$ cat src/rtl/main_multiplier.sv
// -----------------------------------------------------------------------------
// main_multiplier
//
// Two-stage pipelined 16x16 multiplier with a full 32-bit product. Operands
// are split into 8-bit halves; stage 1 registers the four 8x8 partial
// products, stage 2 recombines them into the final product.
//
// Handshake: in_valid qualifies first_num/second_num on the rising edge it is
// sampled high. There is no backpressure: every qualified pair is accepted,
// and exactly LATENCY edges later out_valid is high for one cycle while
// solution carries that pair's product. solution holds its last value
// whenever no new result emerges.
//
// Ports:
//   clk         system clock, rising-edge active
//   rst         asynchronous, active-high reset; clears all pipeline state
//   in_valid    qualifies first_num/second_num
//   first_num   16-bit multiplicand
//   second_num  16-bit multiplier
//   out_valid   one-cycle strobe marking a fresh product on solution
//   solution    32-bit product
//
// Build option:
//   MAIN_MULTIPLIER_SIGNED_EN  when defined, operands and product are two's
//                              complement; otherwise everything is unsigned.
// -----------------------------------------------------------------------------
module main_multiplier #(
  parameter int unsigned LATENCY = 2  // fixed; only 2 is legal
) (
  input  logic        clk,
  input  logic        rst,
  input  logic        in_valid,
  input  logic [15:0] first_num,
  input  logic [15:0] second_num,
  output logic        out_valid,
  output logic [31:0] solution
);

  // ---------------------------------------------------------------------------
  // Operand conditioning
  // ---------------------------------------------------------------------------
  logic [15:0] op_a;
  logic [15:0] op_b;

`ifdef MAIN_MULTIPLIER_SIGNED_EN
  logic sign_in;

  // Magnitudes: -0x8000 maps to 0x8000, which is still correct when read as
  // an unsigned 16-bit value, so no extra bit is needed.
  always_comb begin
    op_a    = first_num[15]  ? (~first_num  + 16'd1) : first_num;
    op_b    = second_num[15] ? (~second_num + 16'd1) : second_num;
    sign_in = first_num[15] ^ second_num[15];
  end
`else
  always_comb begin
    op_a = first_num;
    op_b = second_num;
  end
`endif

  logic [7:0] a_h;
  logic [7:0] a_l;
  logic [7:0] b_h;
  logic [7:0] b_l;

  always_comb begin
    a_h = op_a[15:8];
    a_l = op_a[7:0];
    b_h = op_b[15:8];
    b_l = op_b[7:0];
  end

  // ---------------------------------------------------------------------------
  // Valid pipeline: vpipe[0] is the stage-1 valid, vpipe[LATENCY-1] drives
  // out_valid. Shifts every cycle so a strobe never repeats.
  // ---------------------------------------------------------------------------
  logic [LATENCY-1:0] vpipe;

  always_ff @(posedge clk or posedge rst) begin
    if (rst) begin
      vpipe <= '0;
    end else begin
      vpipe <= {vpipe[LATENCY-2:0], in_valid};
    end
  end

  assign out_valid = vpipe[LATENCY-1];

  // ---------------------------------------------------------------------------
  // Stage 1: partial products. Loaded only on a qualified pair so the stage
  // holds its contents while idle.
  // ---------------------------------------------------------------------------
  logic [15:0] pp_ll;
  logic [15:0] pp_lh;
  logic [15:0] pp_hl;
  logic [15:0] pp_hh;

  always_ff @(posedge clk or posedge rst) begin
    if (rst) begin
      pp_ll <= '0;
      pp_lh <= '0;
      pp_hl <= '0;
      pp_hh <= '0;
    end else if (in_valid) begin
      pp_ll <= {8'd0, a_l} * {8'd0, b_l};
      pp_lh <= {8'd0, a_l} * {8'd0, b_h};
      pp_hl <= {8'd0, a_h} * {8'd0, b_l};
      pp_hh <= {8'd0, a_h} * {8'd0, b_h};
    end
  end

`ifdef MAIN_MULTIPLIER_SIGNED_EN
  logic sign_s1;

  always_ff @(posedge clk or posedge rst) begin
    if (rst) begin
      sign_s1 <= 1'b0;
    end else if (in_valid) begin
      sign_s1 <= sign_in;
    end
  end
`endif

  // ---------------------------------------------------------------------------
  // Stage 2: recombination. The two cross terms can carry into bit 16, so
  // their sum is kept at 17 bits before being shifted into place.
  // ---------------------------------------------------------------------------
  logic [16:0] mid_sum;
  logic [31:0] prod_mag;
  logic [31:0] prod_final;

  always_comb begin
    mid_sum  = {1'b0, pp_lh} + {1'b0, pp_hl};
    prod_mag = {pp_hh, 16'd0} + {7'd0, mid_sum, 8'd0} + {16'd0, pp_ll};
`ifdef MAIN_MULTIPLIER_SIGNED_EN
    prod_final = sign_s1 ? (~prod_mag + 32'd1) : prod_mag;
`else
    prod_final = prod_mag;
`endif
  end

  // solution only updates when a valid pair reaches this stage, so stale
  // stage-1 contents never leak out while idle.
  always_ff @(posedge clk or posedge rst) begin
    if (rst) begin
      solution <= '0;
    end else if (vpipe[0]) begin
      solution <= prod_final;
    end
  end

endmodule

$ cat config.mk
export PLATFORM = ihp-sg13g2
export DESIGN_NAME = main_multiplier
export DESIGN_NICKNAME = d
export VERILOG_FILES = /design/src/rtl/main_multiplier.sv
export SDC_FILE = /design/constraint.sdc
export NUM_CORES = 1
export LEC_CHECK = 0
export BUFFER_PORTS_ARGS = -buffer_cell sg13g2_buf_2
export CAP_MARGIN = 10
export CORE_MARGIN = 18
export CORE_UTILIZATION = 60
export CTS_CLUSTER_DIAMETER = 120
export DETAILED_ROUTE_END_ITERATION = 10
export PLACE_DENSITY = 0.88
export RECOVER_POWER = 100
export SYNTH_ARGS = -nofsm -noshare
export SYNTH_HDL_FRONTEND = slang
export SYNTH_SLANG_ARGS = --single-unit
$ cat constraint.sdc
create_clock -name clk -period 3.3 [get_ports clk]
set_clock_uncertainty 0.05 [all_clocks]
set_input_delay 0.33 -clock clk [delete_from_list [all_inputs] [get_ports clk]]
set_output_delay 0.33 -clock clk [all_outputs]
set_load 0.02 [all_outputs]
$ cat ihp-sg13g2_excerpts/config.mk
# From ihp-sg13g2/config.mk (excerpt)
# A value set with ?= is a default, which the design's own settings replace.
export DONT_USE_CELLS += \
sg13g2_lgcp_1 \
sg13g2_sighold \
sg13g2_slgcp_1 \
sg13g2_dfrbp_2
export IO_PLACER_V ?= Metal2
export IO_PLACER_H ?= Metal3
export CORE_MARGIN ?= 17.5
export PLACE_DENSITY ?= 0.65
export MIN_ROUTING_LAYER    ?= Metal2
export MAX_ROUTING_LAYER    ?= Metal5
$ cat ihp-sg13g2_excerpts/tech.lef
# From ihp-sg13g2/lef/sg13g2_tech.lef (excerpt)
LAYER Metal2
  TYPE ROUTING ;
  DIRECTION VERTICAL ;
  PITCH 0.48 ;
  WIDTH 0.20 ;
END Metal2
LAYER Metal3
  TYPE ROUTING ;
  DIRECTION HORIZONTAL ;
  PITCH 0.42 ;
  WIDTH 0.20 ;
END Metal3
LAYER Metal4
  TYPE ROUTING ;
  DIRECTION VERTICAL ;
  PITCH 0.48 ;
  WIDTH 0.20 ;
END Metal4
LAYER Metal5
  TYPE ROUTING ;
  DIRECTION HORIZONTAL ;
  PITCH 0.42 ;
  WIDTH 0.20 ;
END Metal5
# From ihp-sg13g2/lef/sg13g2_stdcell.lef (excerpt)
SITE CoreSite
  CLASS CORE ;
  SIZE 0.48 BY 3.78 ;
END CoreSite
$ cat ihp-sg13g2_excerpts/setRC.tcl
# From ihp-sg13g2/setRC.tcl (excerpt)
# kohm/um and pF/um, for estimates until the routed wires are extracted.
set_layer_rc -layer Metal2 -resistance 2.53519E-03 -capacitance 1.69121E-04
set_layer_rc -layer Metal3 -resistance 1.54329E-03 -capacitance 1.82832E-04
set_layer_rc -layer Metal4 -resistance 6.31424E-04 -capacitance 1.66454E-04
set_layer_rc -layer Metal5 -resistance 6.84051E-04 -capacitance 8.57431E-05
set_wire_rc -signal -resistance 2.07259E-03 -capacitance 1.73072E-04
set_wire_rc -clock -resistance 2.48603E-03 -capacitance 1.44812E-04
$ cat ihp-sg13g2_excerpts/cells.lib
/* Parts of the Liberty data used for synthesis and timing (excerpt, values as in the source). It
   holds, for a selection of cell families, the type with the most instances after synthesis of run
   1. It also covers part of the worst setup path after synthesis of run 1. Delay tables are given
   for some arcs of that path, cut to the rows and columns near its slews and loads. Where several
   tables fit an arc's edges, the slowest sets its delay; tables that set no delay on this path are
   left out. Further tables are examples, with their first few index points only. Other cells,
   attributes and tables are omitted. */
/* ihp-sg13g2/lib/sg13g2_stdcell_typ_1p20V_25C.lib */
library (sg13g2_stdcell_typ_1p20V_25C) {
  delay_model : table_lookup;
  capacitive_load_unit (1,pf);
  leakage_power_unit : "1pW";
  time_unit : "1ns";
  voltage_unit : "1V";
  input_threshold_pct_fall : 50;
  input_threshold_pct_rise : 50;
  nom_temperature : 25;
  nom_voltage : 1.2;
  output_threshold_pct_fall : 50;
  output_threshold_pct_rise : 50;
  slew_lower_threshold_pct_fall : 20;
  slew_lower_threshold_pct_rise : 20;
  slew_upper_threshold_pct_fall : 80;
  slew_upper_threshold_pct_rise : 80;
  operating_conditions (sg13g2_stdcell_typ_1p20V_25C) {
    process : 1;
    temperature : 25;
    voltage : 1.2;
  }
  power_lut_template (POWER_7x7ds1) {
    variable_1 : input_transition_time;
    variable_2 : total_output_net_capacitance;
  }
  lu_table_template (TIMING_DELAY_7x7ds1) {
    variable_1 : input_net_transition;
    variable_2 : total_output_net_capacitance;
  }
  cell (sg13g2_and2_1) {
    area : 9.072;
    pin (X) {
      direction : "output";
      function : "(A*B)";
      timing () {
        related_pin : "B";
        timing_sense : positive_unate;
        timing_type : combinational;
        cell_fall (TIMING_DELAY_7x7ds1) {
          index_1 ("0.0966, 0.174");
          index_2 ("0.001, 0.0234");
          values ( \
            "0.0973659, 0.155017", \
            "0.120862, 0.179861" \
          );
        }
      }
    }
    pin (A) {
      direction : "input";
      capacitance : 0.00254256;
    }
    pin (B) {
      direction : "input";
      capacitance : 0.00253612;
    }
  }
  cell (sg13g2_buf_4) {
    area : 14.5152;
    pin (X) {
      direction : "output";
      function : "A";
      timing () {
        related_pin : "A";
        timing_sense : positive_unate;
        timing_type : combinational;
        cell_fall (TIMING_DELAY_7x7ds1) {
          index_1 ("0.0186, 0.0966");
          index_2 ("0.001, 0.0936, 0.156");
          values ( \
            "0.0624446, 0.126646, 0.162059", \
            "0.0998451, 0.165055, 0.200625" \
          );
        }
      }
    }
    pin (A) {
      direction : "input";
      capacitance : 0.00370215;
    }
  }
  cell (sg13g2_nand2_1) {
    area : 7.2576;
    cell_leakage_power : 81.2456;
    pin (Y) {
      direction : "output";
      function : "!(A*B)";
      internal_power () {
        related_pin : "B";
        rise_power (POWER_7x7ds1) {
          index_1 ("0.0186, 0.0966");
          index_2 ("0.001, 0.0234, 0.039");
          values ( \
            "0.00191815, 0.00206323, 0.00203896", \
            "0.00176814, 0.00192937, 0.00193448" \
          );
        }
      }
    }
    pin (A) {
      direction : "input";
      capacitance : 0.00288593;
    }
    pin (B) {
      direction : "input";
      capacitance : 0.00297812;
    }
  }
  cell (sg13g2_nand3_1) {
    area : 9.072;
    pin (Y) {
      direction : "output";
      function : "!(A*B*C)";
      timing () {
        related_pin : "C";
        timing_sense : negative_unate;
        timing_type : combinational;
        cell_fall (TIMING_DELAY_7x7ds1) {
          index_1 ("0.0186, 0.0966");
          index_2 ("0.001, 0.0234");
          values ( \
            "0.0571511, 0.192513", \
            "0.0828929, 0.223763" \
          );
        }
      }
    }
    pin (A) {
      direction : "input";
      capacitance : 0.00287977;
    }
    pin (B) {
      direction : "input";
      capacitance : 0.00300949;
    }
    pin (C) {
      direction : "input";
      capacitance : 0.00297917;
    }
  }
  cell (sg13g2_nor2_1) {
    area : 7.2576;
    cell_leakage_power : 82.9235;
    pin (Y) {
      direction : "output";
      function : "!(A+B)";
    }
    pin (A) {
      direction : "input";
      capacitance : 0.00304068;
    }
    pin (B) {
      direction : "input";
      capacitance : 0.00291906;
    }
  }
  cell (sg13g2_o21ai_1) {
    area : 9.072;
    cell_leakage_power : 126.64;
    pin (Y) {
      direction : "output";
      function : "!((A1+A2)*B1)";
      timing () {
        related_pin : "A1";
        timing_sense : negative_unate;
        timing_type : combinational;
        cell_fall (TIMING_DELAY_7x7ds1) {
          index_1 ("0.0186, 0.0966");
          index_2 ("0.001, 0.0234, 0.039");
          values ( \
            "0.0463427, 0.141384, 0.206096", \
            "0.0732122, 0.176555, 0.241735" \
          );
        }
      }
    }
    pin (A1) {
      direction : "input";
      capacitance : 0.00337155;
    }
    pin (A2) {
      direction : "input";
      capacitance : 0.0033406;
    }
    pin (B1) {
      direction : "input";
      capacitance : 0.00320963;
    }
  }
  cell (sg13g2_or2_1) {
    area : 9.072;
    pin (X) {
      direction : "output";
      function : "(A+B)";
      timing () {
        related_pin : "B";
        timing_sense : positive_unate;
        timing_type : combinational;
        cell_fall (TIMING_DELAY_7x7ds1) {
          index_1 ("0.0186, 0.0966");
          index_2 ("0.001, 0.0234, 0.039");
          values ( \
            "0.0860163, 0.150795, 0.186651", \
            "0.117977, 0.183621, 0.219802" \
          );
        }
      }
    }
    pin (A) {
      direction : "input";
      capacitance : 0.00246875;
    }
    pin (B) {
      direction : "input";
      capacitance : 0.00229712;
    }
  }
  cell (sg13g2_xnor2_1) {
    area : 14.5152;
    cell_leakage_power : 194.767;
    pin (Y) {
      direction : "output";
      function : "!(A^B)";
      timing () {
        related_pin : "A";
        timing_sense : positive_unate;
        timing_type : combinational;
        when : "B";
        cell_fall (TIMING_DELAY_7x7ds1) {
          index_1 ("0.0966, 0.174");
          index_2 ("0.001, 0.0234, 0.039");
          values ( \
            "0.106734, 0.203694, 0.26812", \
            "0.130174, 0.227612, 0.291968" \
          );
        }
      }
      internal_power () {
        related_pin : "B";
        rise_power (POWER_7x7ds1) {
          index_1 ("0.0186, 0.0966");
          index_2 ("0.001, 0.0234");
          values ( \
            "0.00795466, 0.0079216", \
            "0.00761747, 0.00777512" \
          );
        }
      }
    }
    pin (A) {
      direction : "input";
      capacitance : 0.00562179;
    }
    pin (B) {
      direction : "input";
      capacitance : 0.00508831;
    }
  }
}
# Use of the excerpt's cells after synthesis of run 1
[synth_cells_by_type]
columns = ["lib_cell", "n", "area_um2"]
rows = [
  ["nand2_1", 358, 2598.2],
  ["xnor2_1", 322, 4673.9],
  ["o21ai_1", 240, 2177.3],
  ["nor2_1", 182, 1320.9],
  ["and2_1", 96, 870.9],
  ["or2_1", 68, 616.9],
  ["nand3_1", 58, 526.2],
  ["buf_4", 27, 391.9],
  ["other types (26)", 1089, 15048.6],
  ["all cells", 2440, 28224.7],
]

# Slew, load and delay along the worst setup path after synthesis of run 1
# No wires, ideal clock.
[synth_path_start]
kind = "input to register"
input_arrival_ns = 0.3300
[synth_arcs]
columns = ["lib_cell", "arc", "edge_in_out", "input_transition_ns", "fanout", "load_cap_pF", "cell_delay_ns", "t_out_ns"]
rows = [
  ["buf_1", "A to X", "rise to rise", 0.0000, 3, 0.0092, 0.0659, 0.3959],
  ["buf_4", "A to X", "rise to rise", 0.0470, 10, 0.0293, 0.1093, 0.5052],
  ["and2_1", "A to X", "rise to rise", 0.0469, 1, 0.0027, 0.0831, 0.5883],
  ["buf_2", "A to X", "rise to rise", 0.0261, 7, 0.0206, 0.0896, 0.6779],
  ["nand3_1", "C to Y", "rise to fall", 0.0532, 3, 0.0116, 0.1337, 0.8117],
  ["xnor2_1", "A to Y", "fall to rise", 0.1210, 2, 0.0076, 0.1284, 0.9400],
  ["xor2_1", "B to X", "rise to rise", 0.1000, 2, 0.0088, 0.1526, 1.0926],
  ["a21oi_1", "A1 to Y", "rise to fall", 0.1050, 4, 0.0158, 0.1431, 1.2357],
  ["and2_1", "B to X", "fall to fall", 0.1184, 1, 0.0033, 0.1099, 1.3456],
  ["o21ai_1", "A1 to Y", "fall to rise", 0.0247, 2, 0.0059, 0.1035, 1.4491],
  ["a221oi_1", "B1 to Y", "rise to fall", 0.0980, 1, 0.0022, 0.0835, 1.5326],
  ["or2_1", "B to X", "fall to fall", 0.0729, 1, 0.0036, 0.1157, 1.6483],
  ["buf_4", "A to X", "fall to fall", 0.0305, 3, 0.0120, 0.0758, 1.7241],
  ["o21ai_1", "A1 to Y", "fall to rise", 0.0248, 1, 0.0039, 0.0892, 1.8133],
  ["buf_4", "A to X", "rise to rise", 0.0759, 5, 0.0183, 0.1158, 1.9290],
  ["o21ai_1", "A1 to Y", "rise to fall", 0.0377, 2, 0.0058, 0.0737, 2.0028],
  ["a221oi_1", "B1 to Y", "fall to rise", 0.0554, 1, 0.0039, 0.1338, 2.1366],
  ["buf_4", "A to X", "rise to rise", 0.1188, 6, 0.0247, 0.1409, 2.2775],
  ["nor2_2", "A to Y", "rise to fall", 0.0455, 2, 0.0064, 0.0402, 2.3176],
  ["o21ai_1", "A1 to Y", "fall to rise", 0.0356, 1, 0.0029, 0.0866, 2.4042],
  ["nand3_1", "A to Y", "rise to fall", 0.0707, 2, 0.0085, 0.1094, 2.5136],
  ["xnor2_1", "A to Y", "fall to fall", 0.1005, 1, 0.0028, 0.1159, 2.6295],
  ["mux2_1", "A1 to X", "fall to fall", 0.0446, 1, 0.0014, 0.1090, 2.7385],
]
[synth_capture]
t_arrival_ns = 2.7385
required_ns = 3.1281
path_slack_ns = 0.3896

==> impl_metrics.tcl, run 1 <==
set metrics [dict create \
    ant_nets 0 \
    hold_viol 0 \
    n_tap_cell 0 \
    gp_congestion 0.514 \
    vias 16100 \
    die_w_um 253 \
    vias_per_cell 6.50 \
    min_to "vpipe[0]" \
    critPathKind "register to register" \
    max_stage_delay_ns 0.26 \
    clkSinkCount 98 \
    netlist.area_leader.share 0.170 \
    area_growth_pct 1.97 \
    totalNegativeSetupSlack_ns 0 \
    numCtsBuffers 25 \
    final_common_cell "nand2_1" \
    critPathLaunchType "register" \
    relSlewSlack 0.846 \
    regArea_um2 4800 \
    crit_buf_inv 1 \
    drtPass1Iterations 5 \
    cts_tree "built" \
    htreeDepth 4 \
    ys_types 34 \
    worst_ep_arrival_time_ns 3.20 \
    wl_per_cell_um 22.7 \
    critPathTopFamily "compound AO/OA/AOI/OAI gates" \
    grt_remaining_overflow 0 \
    core-area_um2 46600 \
    final_cell_mix "358 x nand2_1, 322 x xnor2_1, 240 x o21ai_1" \
    nNetsFinal 2517 \
    syn_area_per_cell_um2 11.6 \
    root_buffer "buf_8" \
    hold_path_class "input pin to register" \
    grt_pass1_vias 14900 \
    start_util 0.605 \
    fin_crit_ns 3.09 \
    yosys_warnings 1 \
    multiInputGateArea_um2 20700 \
    reg2reg_to "solution[29]" \
    setup_viol 0 \
    hp-start "in_valid" \
    min_period_over_period 0.935 \
    timing.hold.ws_ns 0.197 \
    routed_wl_um 56200 \
    ios 68 \
    clkLatencyLatePin_ns 0.29 \
    reg2reg_depth 18 \
    holdPathStages 1 \
    syn-cell-area_um2 28200 \
    maxCapViolCount 0 \
    worstMarginPinSlew_ns 0.385 \
    synth_ff_type "dfrbpq_1" \
    peakVddDrop_mv 6.05 \
    grt_first_pass_wirelength_um 90600 \
    clk_path_buf_depth 3 \
    postCtsHoldBufs 0 \
    drtIter0Drc 1227 \
    r2r_start "pp_lh[1]" \
    fp.dieArea_um2 64000 \
    drcViolationCount 0 \
    synth_cells 2440 \
    fmaxAchievable_ghz 0.324 \
    synth_fp_nets 2475 \
    dp_hpwl_um 46100 \
    r2r_slack_ns 0.21 \
    p_leak_nw 1270 \
    drv_fanout 0 \
    clk_pin_slew_ns 0.03 \
    grt_max_degree 9 \
    die_h_um 253 \
    synth_area_leaders "dfrbpq_1 17%, xnor2_1 17%, nand2_1 9.2%" \
    status "completed" \
    slowest_stage "dfrbpq_1" \
    drive_above_1_share 0.0363 \
    path_cells "a22oi_1 > buf_2 > nor3_2 > or3_1 > a21oi_1 > o21ai_1 > a22oi_1 > a221oi_1 > o21ai_1 > a21o_1 > a22oi_1 > a221oi_1 > o21ai_1 > nand2_1 > nor2_1 > nand4_1 > xor2_1 > a21oi_1" \
    critPathCaptureType "register" \
    yosys.area.top_type "dfrbpq_1" \
    crit_path_max_fanout 7 \
    fillers 2502 \
    post-route-util 0.617 \
    grt_use_total 0.113 \
    cp.required_ns 3.41 \
    ys_ff_latch 98 \
    maxSlewViolCount 0 \
    p_per_area_nw_per_um2 297 \
    io_buffers 67 \
    ys_seq_area_frac 0.170 \
    rows 57 \
    antennaDiodeCount 0 \
    antenna_found_initial 0 \
]
how the worst max path moves through the flow:
stage	slack, ns	cells past startpoint	to	from
3_3_place_gp	0.24	20	pp_hl[14]	first_num[11]
4_1_cts	0.1	16	solution[31]	pp_hl[0]
2_1_floorplan	0.39	23	pp_lh[14]	first_num[0]
3_5_place_dp	0.06	19	pp_hl[14]	first_num[11]
5_1_grt	-0.01	17	solution[29]	pp_ll[8]
6_report	0.21	18	solution[29]	pp_lh[1]
layout make-up:
class | count | area share
timing repair buffer | 272 | 0.0726
inverter | 74 | 0.0140
clock buffer | 25 | 0.0265
clock inverter | 2 | 0.000378
sequential | 98 | 0.167
multi-input combinational | 2011 | 0.720
routing by layer:
metal   global-route usage  wire (µm)  vias to the layer above
Metal4             0.00493       4220                       30
Metal5             0.00102        323                        -
Metal2               0.287      27500                     7175
Metal1                   -          -                     8158
Metal3               0.173      24200                      770
Yosys cell counts, types with 31 or more instances:
library cell / instances
xnor2_1: 322
nand4_1: 31
nor2b_1: 44
nor3_1: 37
xor2_1: 108
nand2_1: 358
buf_1: 179
a221oi_1: 37
buf_2: 41
mux2_1: 41
o21ai_1: 240
nor2_1: 182
or2_1: 68
and2_1: 96
dfrbpq_1: 98
nand2b_1: 65
a21oi_1: 169
a22oi_1: 50
a21o_1: 45
nand3_1: 58
inv_1: 74
registers in the layout (all words and copies together), names as in the netlist:
register	flops
pp_lh	16
pp_hh	16
vpipe	2
pp_ll	16
solution	32
pp_hl	16
kinds of logic (layout without fill, tap and decap cells):
logic type                count (synthesis)  count (layout)  share of synthesized area
AOI/OAI and AO/OA                       542             542                      0.190
xor gates and xnor gates                430             430                      0.221
buffers and inverters                   331             373                     0.0965
DFF                                      98              98                      0.170
muxes                                    41              41                     0.0264
and+or+nand+nor                         998             998                      0.295
power breakdown:
group / total (mW) / internal, mW / switching, mW
Sequential: 2.51 / 2.26 / 0.248
Clock: 1.10 / 0.730 / 0.366
Combinational: 4.94 / 2.14 / 2.79
repair_timing:
| item | in CTS | in global routing |
|---|---|---|
| endpoints found under the setup margin | 0 | 5 |
| gates resized for setup | 0 | 2 |
| setup buffers | 0 | 6 |
through the flow:
stage | total power, mW | area, µm² | worst slack (ns) | cells
2_1_floorplan | 6.59 | 28200 | 0.390 | 2440
3_3_place_gp | 7.18 | 28000 | 0.240 | 2449
3_5_place_dp | 7.39 | 28000 | 0.0648 | 2449
4_1_cts | 8.53 | 28800 | 0.0998 | 2476
5_1_grt | 9.18 | 28800 | -0.0137 | 2482
6_report | 8.54 | 28800 | 0.214 | 2482
Note: power is estimated with default switching activity, not from simulation.
==> run 2: changes to the inputs <==
--- a/config.mk
+++ b/config.mk
@@ -8,10 +8,10 @@
 export BUFFER_PORTS_ARGS = -buffer_cell sg13g2_buf_2
 export CAP_MARGIN = 10
 export CORE_MARGIN = 18
-export CORE_UTILIZATION = 60
+export CORE_UTILIZATION = 24
 export CTS_CLUSTER_DIAMETER = 120
 export DETAILED_ROUTE_END_ITERATION = 10
-export PLACE_DENSITY = 0.88
+export PLACE_DENSITY = 0.47
 export RECOVER_POWER = 100
 export SYNTH_ARGS = -nofsm -noshare
 export SYNTH_HDL_FRONTEND = slang
==> run 2 against run 1 <==
The flow now finishes with violations (max-fanout violations). Core utilization shrank 37 points. Highest routed layer unchanged. Total power is 1.5% higher. Global-route usage decreased by 5.5 points. Worst setup slack worse by 0.022 ns. Via count shrank 3.9%. Cell count increased by 1.7%. Wire length increased by 14%. Worst hold slack better by 0.036 ns. Die area increased by 120%. Critical endpoint is now pp_lh[13]. Sequential power hardly changed. Critical path depth rose by 1.
==> impl_metrics.tcl, run 2 (same netlist as run 1, synthesis figures left out) <==
set metrics [dict create \
    status "finished with violations" \
    violations "max-fanout violations" \
    critPathLaunchType "input pin" \
    highest_layer "Metal5" \
    drtPass1Iterations 5 \
    grt_pass1_vias 15600 \
    cts_tree "built" \
    worst_ep_arrival_time_ns 3.16 \
    rows 90 \
    dp_hpwl_um 54700 \
    postCtsHoldBufs 0 \
    wl_metal3_um 32600 \
    min_period_over_period 0.942 \
    htreeDepth 4 \
    p_total_mw 8.67 \
    grt_use_total 0.0579 \
    vias 15500 \
    placed_cell_area_um2 28400 \
    seq_power_share 0.289 \
    peakVddDrop_mv 8.67 \
    switchingPower_mw 3.45 \
    crit_buf_inv 3 \
    die_h_um 379 \
    wl_metal4_um 1200 \
    crit_end "pp_lh[13]" \
    drcViolationCount 0 \
    top_register "solution" \
    slowest_stage "o21ai_1" \
    grt_max_degree 17 \
    fin_crit_ns 3.11 \
    antennaDiodeCount 0 \
    n_tap_cell 0 \
    swShare 0.398 \
    max_stage_delay_ns 0.26 \
    final_cell_mix "358 x nand2_1, 322 x xnor2_1, 247 x buf_1" \
    r2r_slack_ns 0.28 \
    crit_path_max_fanout 6 \
    routed_wl_um 64300 \
    pwr-share-comb 0.580 \
    drv_fanout 1 \
    clkSinkCount 98 \
    dp_slack_ns -0.0146 \
    grt_remaining_overflow 0 \
    reg2reg_depth 19 \
    maxSlewViolCount 0 \
    timing.hold.ws_ns 0.234 \
    clk_path_buf_depth 2 \
    die_w_um 379 \
    final_common_cell "nand2_1" \
    fin_area_um2 29200 \
    path_cells "buf_2 > buf_1 > a22oi_1 > o21ai_1 > xnor2_1 > nor3_1 > o21ai_1 > xor2_1 > xnor2_1 > a221oi_1 > or2_1 > o21ai_1 > o21ai_1 > a221oi_1 > buf_1 > o21ai_1 > a21oi_1 > xnor2_1 > mux2_1" \
    final_cells 2525 \
    fp.dieArea_um2 144000 \
    totalNegativeSetupSlack_ns 0 \
    drtIter0Drc 724 \
    placedCellCount 2483 \
    internal_power_mw 5.21 \
    antenna_found_initial 0 \
    critPathTopFamily "compound AO/OA/AOI/OAI gates" \
    largest_register_ffs 32 \
    root_buffer "buf_16" \
    wl_metal2_um 30500 \
    ant_nets 0 \
    grt_first_pass_wirelength_um 100000 \
    gp_congestion 0.496 \
    cp.required_ns 3.35 \
    hold_viol 0 \
    post-route-util 0.251 \
    drive_above_1_share 0.0356 \
    r2r_start "pp_lh[0]" \
    clk_pin_slew_ns 0.03 \
    nNetsFinal 2548 \
    reg2reg_to "solution[31]" \
    critPathKind "input pin to register" \
    p_leak_nw 5530 \
    vias_per_cell 6.14 \
    hold_path_class "register to register" \
    numCtsBuffers 17 \
    worstMarginPinSlew_ns 0.381 \
    wl_per_cell_um 25.5 \
    io_buffers 67 \
    clkLatencyLatePin_ns 0.23 \
    crit_cells 19 \
    p_per_area_nw_per_um2 296 \
    worst_path_most_repeated_cell "o21ai_1" \
    core-area_um2 116000 \
    crit_start "first_num[2]" \
    critPathCaptureType "register" \
    relSlewSlack 0.848 \
    fmaxAchievable_ghz 0.322 \
    start_util 0.242 \
    clockPowerShare 0.131 \
    ios 68 \
    setup_viol 0 \
    area_growth_pct 3.58 \
    maxCapViolCount 0 \
    setup_ws_ns 0.192 \
]
==> run 2: cell count changes in the layout (fill, tap and decap cells not counted), sizes merged <==
cell  delta
buf     +31
inv     +12
==> run 2: tightest hold or removal path: cells and delay by family (launching register included) <==
| family | cells | cell delay [ns] |
|---|---|---|
| flops | 1 | 0.17 |
| compound gates | 1 | 0.04 |
| simple gates | 1 | 0.04 |
==> run 2: how the worst min path moves through the flow <==
stage | startpoint | endpoint | slack [ns] | cells past startpoint
2_1_floorplan | vpipe[0] | vpipe[1] | 0.14 | 0
3_3_place_gp | solution[11] | solution[11] | 0.23 | 2
3_5_place_dp | solution[11] | solution[11] | 0.23 | 2
4_1_cts | solution[11] | solution[11] | 0.24 | 2
5_1_grt | solution[12] | solution[12] | 0.27 | 2
6_report | solution[11] | solution[11] | 0.23 | 2
==> run 2: timing repair <==
action | 4_1_cts | 5_1_grt
hold endpoints to repair | 0 | 0
setup buffers | 0 | 11
setup endpoints to repair | 0 | 13
resized for setup | 0 | 1
==> run 2: area by class of cell <==
type	count	area, µm²
clock buffer	17	771
clock inverter	14	76.2
fill	8319	87200
inverter	74	403
multi-input combinational	2011	20700
sequential	98	4800
timing repair buffer	311	2480
==> run 2: power by group through the flow <==
stage,combinational [mW],sequential [mW],clock [mW]
6_report,5.02,2.51,1.14
5_1_grt,5.69,2.57,1.20
4_1_cts,5.09,2.52,1.16
3_5_place_dp,5.08,2.54,0
3_3_place_gp,5.00,2.53,0
2_1_floorplan,4.12,2.46,0
==> run 2: per-layer routing <==
metal	track usage	up-vias
Metal1	-	8235
Metal2	0.126	6994
Metal3	0.106	269
Metal4	0.000438	2
Metal5	0	-
==> run 3: changes to the inputs <==
--- a/config.mk
+++ b/config.mk
@@ -13,6 +13,7 @@
 export DETAILED_ROUTE_END_ITERATION = 10
 export PLACE_DENSITY = 0.47
 export RECOVER_POWER = 100
+export SETUP_SLACK_MARGIN = 0.3
 export SYNTH_ARGS = -nofsm -noshare
 export SYNTH_HDL_FRONTEND = slang
 export SYNTH_SLANG_ARGS = --single-unit
==> run 3 against run 2 <==
The run still ends with max-fanout violations unresolved. Sequential share of layout area decreased by 0.87 points. Highest routed layer is now Metal4. Sequential power about the same. Clock-buffer cell count unchanged. Largest cell class unchanged. Design area up 5.8%. Clock power hardly changed. Via count rose by 3.8%. Register-to-register slack got worse by 0.19 ns.
==> impl_metrics.tcl, run 3 (same netlist as run 1, synthesis figures left out) <==
set metrics [dict create \
    fp.dieArea_um2 144000 \
    placed_cell_area_um2 28400 \
    final_common_cell "nand2_1" \
    p_leak_nw 5440 \
    grt_use_total 0.0585 \
    area_growth_pct 9.60 \
    peakVddDrop_mv 6.86 \
    min_period_over_period 0.974 \
    worstMarginPinSlew_ns 0.395 \
    largest_register_ffs 32 \
    fmaxAchievable_ghz 0.311 \
    numCtsBuffers 17 \
    relSlewSlack 0.843 \
    fin_area_um2 30900 \
    clk_path_buf_depth 2 \
    drtIter0Drc 710 \
    post-route-util 0.266 \
    p_per_area_nw_per_um2 299 \
    crit_path_max_fanout 7 \
    rsz0062_at_grt "true" \
    root_buffer "buf_16" \
    wl_metal4_um 1480 \
    maxCapViolCount 0 \
    switchingPower_mw 3.66 \
    highest_layer "Metal4" \
    clk_pin_slew_ns 0.03 \
    io_buffers 67 \
    clkSinkCount 98 \
    fin_crit_ns 3.21 \
    internal_power_mw 5.59 \
    wl_metal3_um 33000 \
    hold_viol 0 \
    maxSlewViolCount 0 \
    start_util 0.242 \
    max_stage_delay_ns 0.21 \
    wl_per_cell_um 25.0 \
    cts_tree "built" \
    critPathLaunchType "register" \
    die_w_um 379 \
    worst_path_most_repeated_cell "buf_1" \
    n_tap_cell 0 \
    grt_max_degree 17 \
    fillers 8276 \
    drive_above_1_share 0.0927 \
    clkLatencyLatePin_ns 0.23 \
    dp_hpwl_um 54700 \
    routed_wl_um 66500 \
    wl_metal2_um 32000 \
    setup_viol 0 \
    drcViolationCount 0 \
    seq_power_share 0.271 \
    critPathCaptureType "register" \
    vias 16100 \
    htreeDepth 4 \
    nNetsFinal 2688 \
    violations "max-fanout violations" \
    clockPowerShare 0.123 \
    vias_per_cell 6.04 \
    status "finished with violations" \
    grt_remaining_overflow 0 \
    regArea_um2 4810 \
    antennaDiodeCount 0 \
    gp_congestion 0.496 \
    critPathKind "register to register" \
    core-area_um2 116000 \
    grt_pass1_vias 15800 \
    swShare 0.395 \
    ios 68 \
    cp.required_ns 3.35 \
    hold_path_class "register to register" \
    drtPass1Iterations 4 \
    multiInputGateArea_um2 21000 \
    antenna_found_initial 0 \
    top_register "solution" \
    grt_first_pass_wirelength_um 101000 \
    postCtsHoldBufs 0 \
    ant_nets 0 \
    die_h_um 379 \
    drv_fanout 1 \
    rows 90 \
    worst_ep_arrival_time_ns 3.26 \
    pwr-share-comb 0.606 \
    final_cell_mix "350 x nand2_1, 322 x xnor2_1, 282 x buf_1" \
    slowest_stage "dfrbpq_2" \
    timing.hold.ws_ns 0.237 \
]
[run 3: changes by cell type in the layout (fill, tap and decap cells not counted), sizes merged]
cell	before	now
buf	328	468
[run 3: metrics by stage]
step | TNS (ns) | worst slack, ns | std cells | power [mW]
2_1_floorplan | 0 | 0.390 | 2440 | 6.59
3_3_place_gp | 0 | 0.0258 | 2483 | 7.53
3_5_place_dp | -0.0146 | -0.0146 | 2483 | 7.61
4_1_cts | 0 | 0.265 | 2556 | 8.97
5_1_grt | -0.111 | -0.111 | 2665 | 10.1
6_report | 0 | 0.0866 | 2665 | 9.25
[run 3: per-layer routing]
metal / GRT usage / vias to the layer above
Metal1: - / 8516
Metal2: 0.128 / 7280
Metal3: 0.107 / 289
Metal4: 0.000848 / 0
Metal5: 0 / -
[run 3: path summary, 6_finish.rpt]
kind,to,slack [ns],startpoint,cells past startpoint
setup / recovery,solution[12],0.09,pp_lh[0],36
hold / removal,solution[11],0.24,solution[11],2
setup reg to reg,solution[12],0.09,pp_lh[0],36
hold reg to reg,solution[11],0.24,solution[11],2
max in group asynchronous,pp_hl[1],2.00,rst,5
min in group asynchronous,pp_hh[2],0.43,rst,2
[run 3: cell type report]
type | instances | area share
sequential | 98 | 0.155
multi-input combinational | 2011 | 0.677
timing repair buffer | 451 | 0.127
clock inverter | 14 | 0.00246
inverter | 74 | 0.0131
clock buffer | 17 | 0.0249
[run 3: power groups by stage]
stage                     Clock, mW  Sequential [mW]  Combinational (mW)
after CTS                      1.16             2.52                5.28
after global placement            0             2.53                5.00
after floorplan                   0             2.46                4.12
after global routing           1.20             2.57                6.29
after detailed placement          0             2.54                5.08
final                          1.14             2.51                5.60
[run 3: what timing repair did]
action,in CTS,in global routing
resized for setup,1,130
setup buffers,42,109
pin swaps,14,139
endpoints found under the setup margin,9,30
[run 3: critical path: cells and delay by family (launching register included)]
kind | cells | cell delay [ns]
xor+xnor | 1 | 0.10
flops | 1 | 0.21
simple gates | 2 | 0.29
buf+inv | 29 | 2.10
compound gates | 4 | 0.36
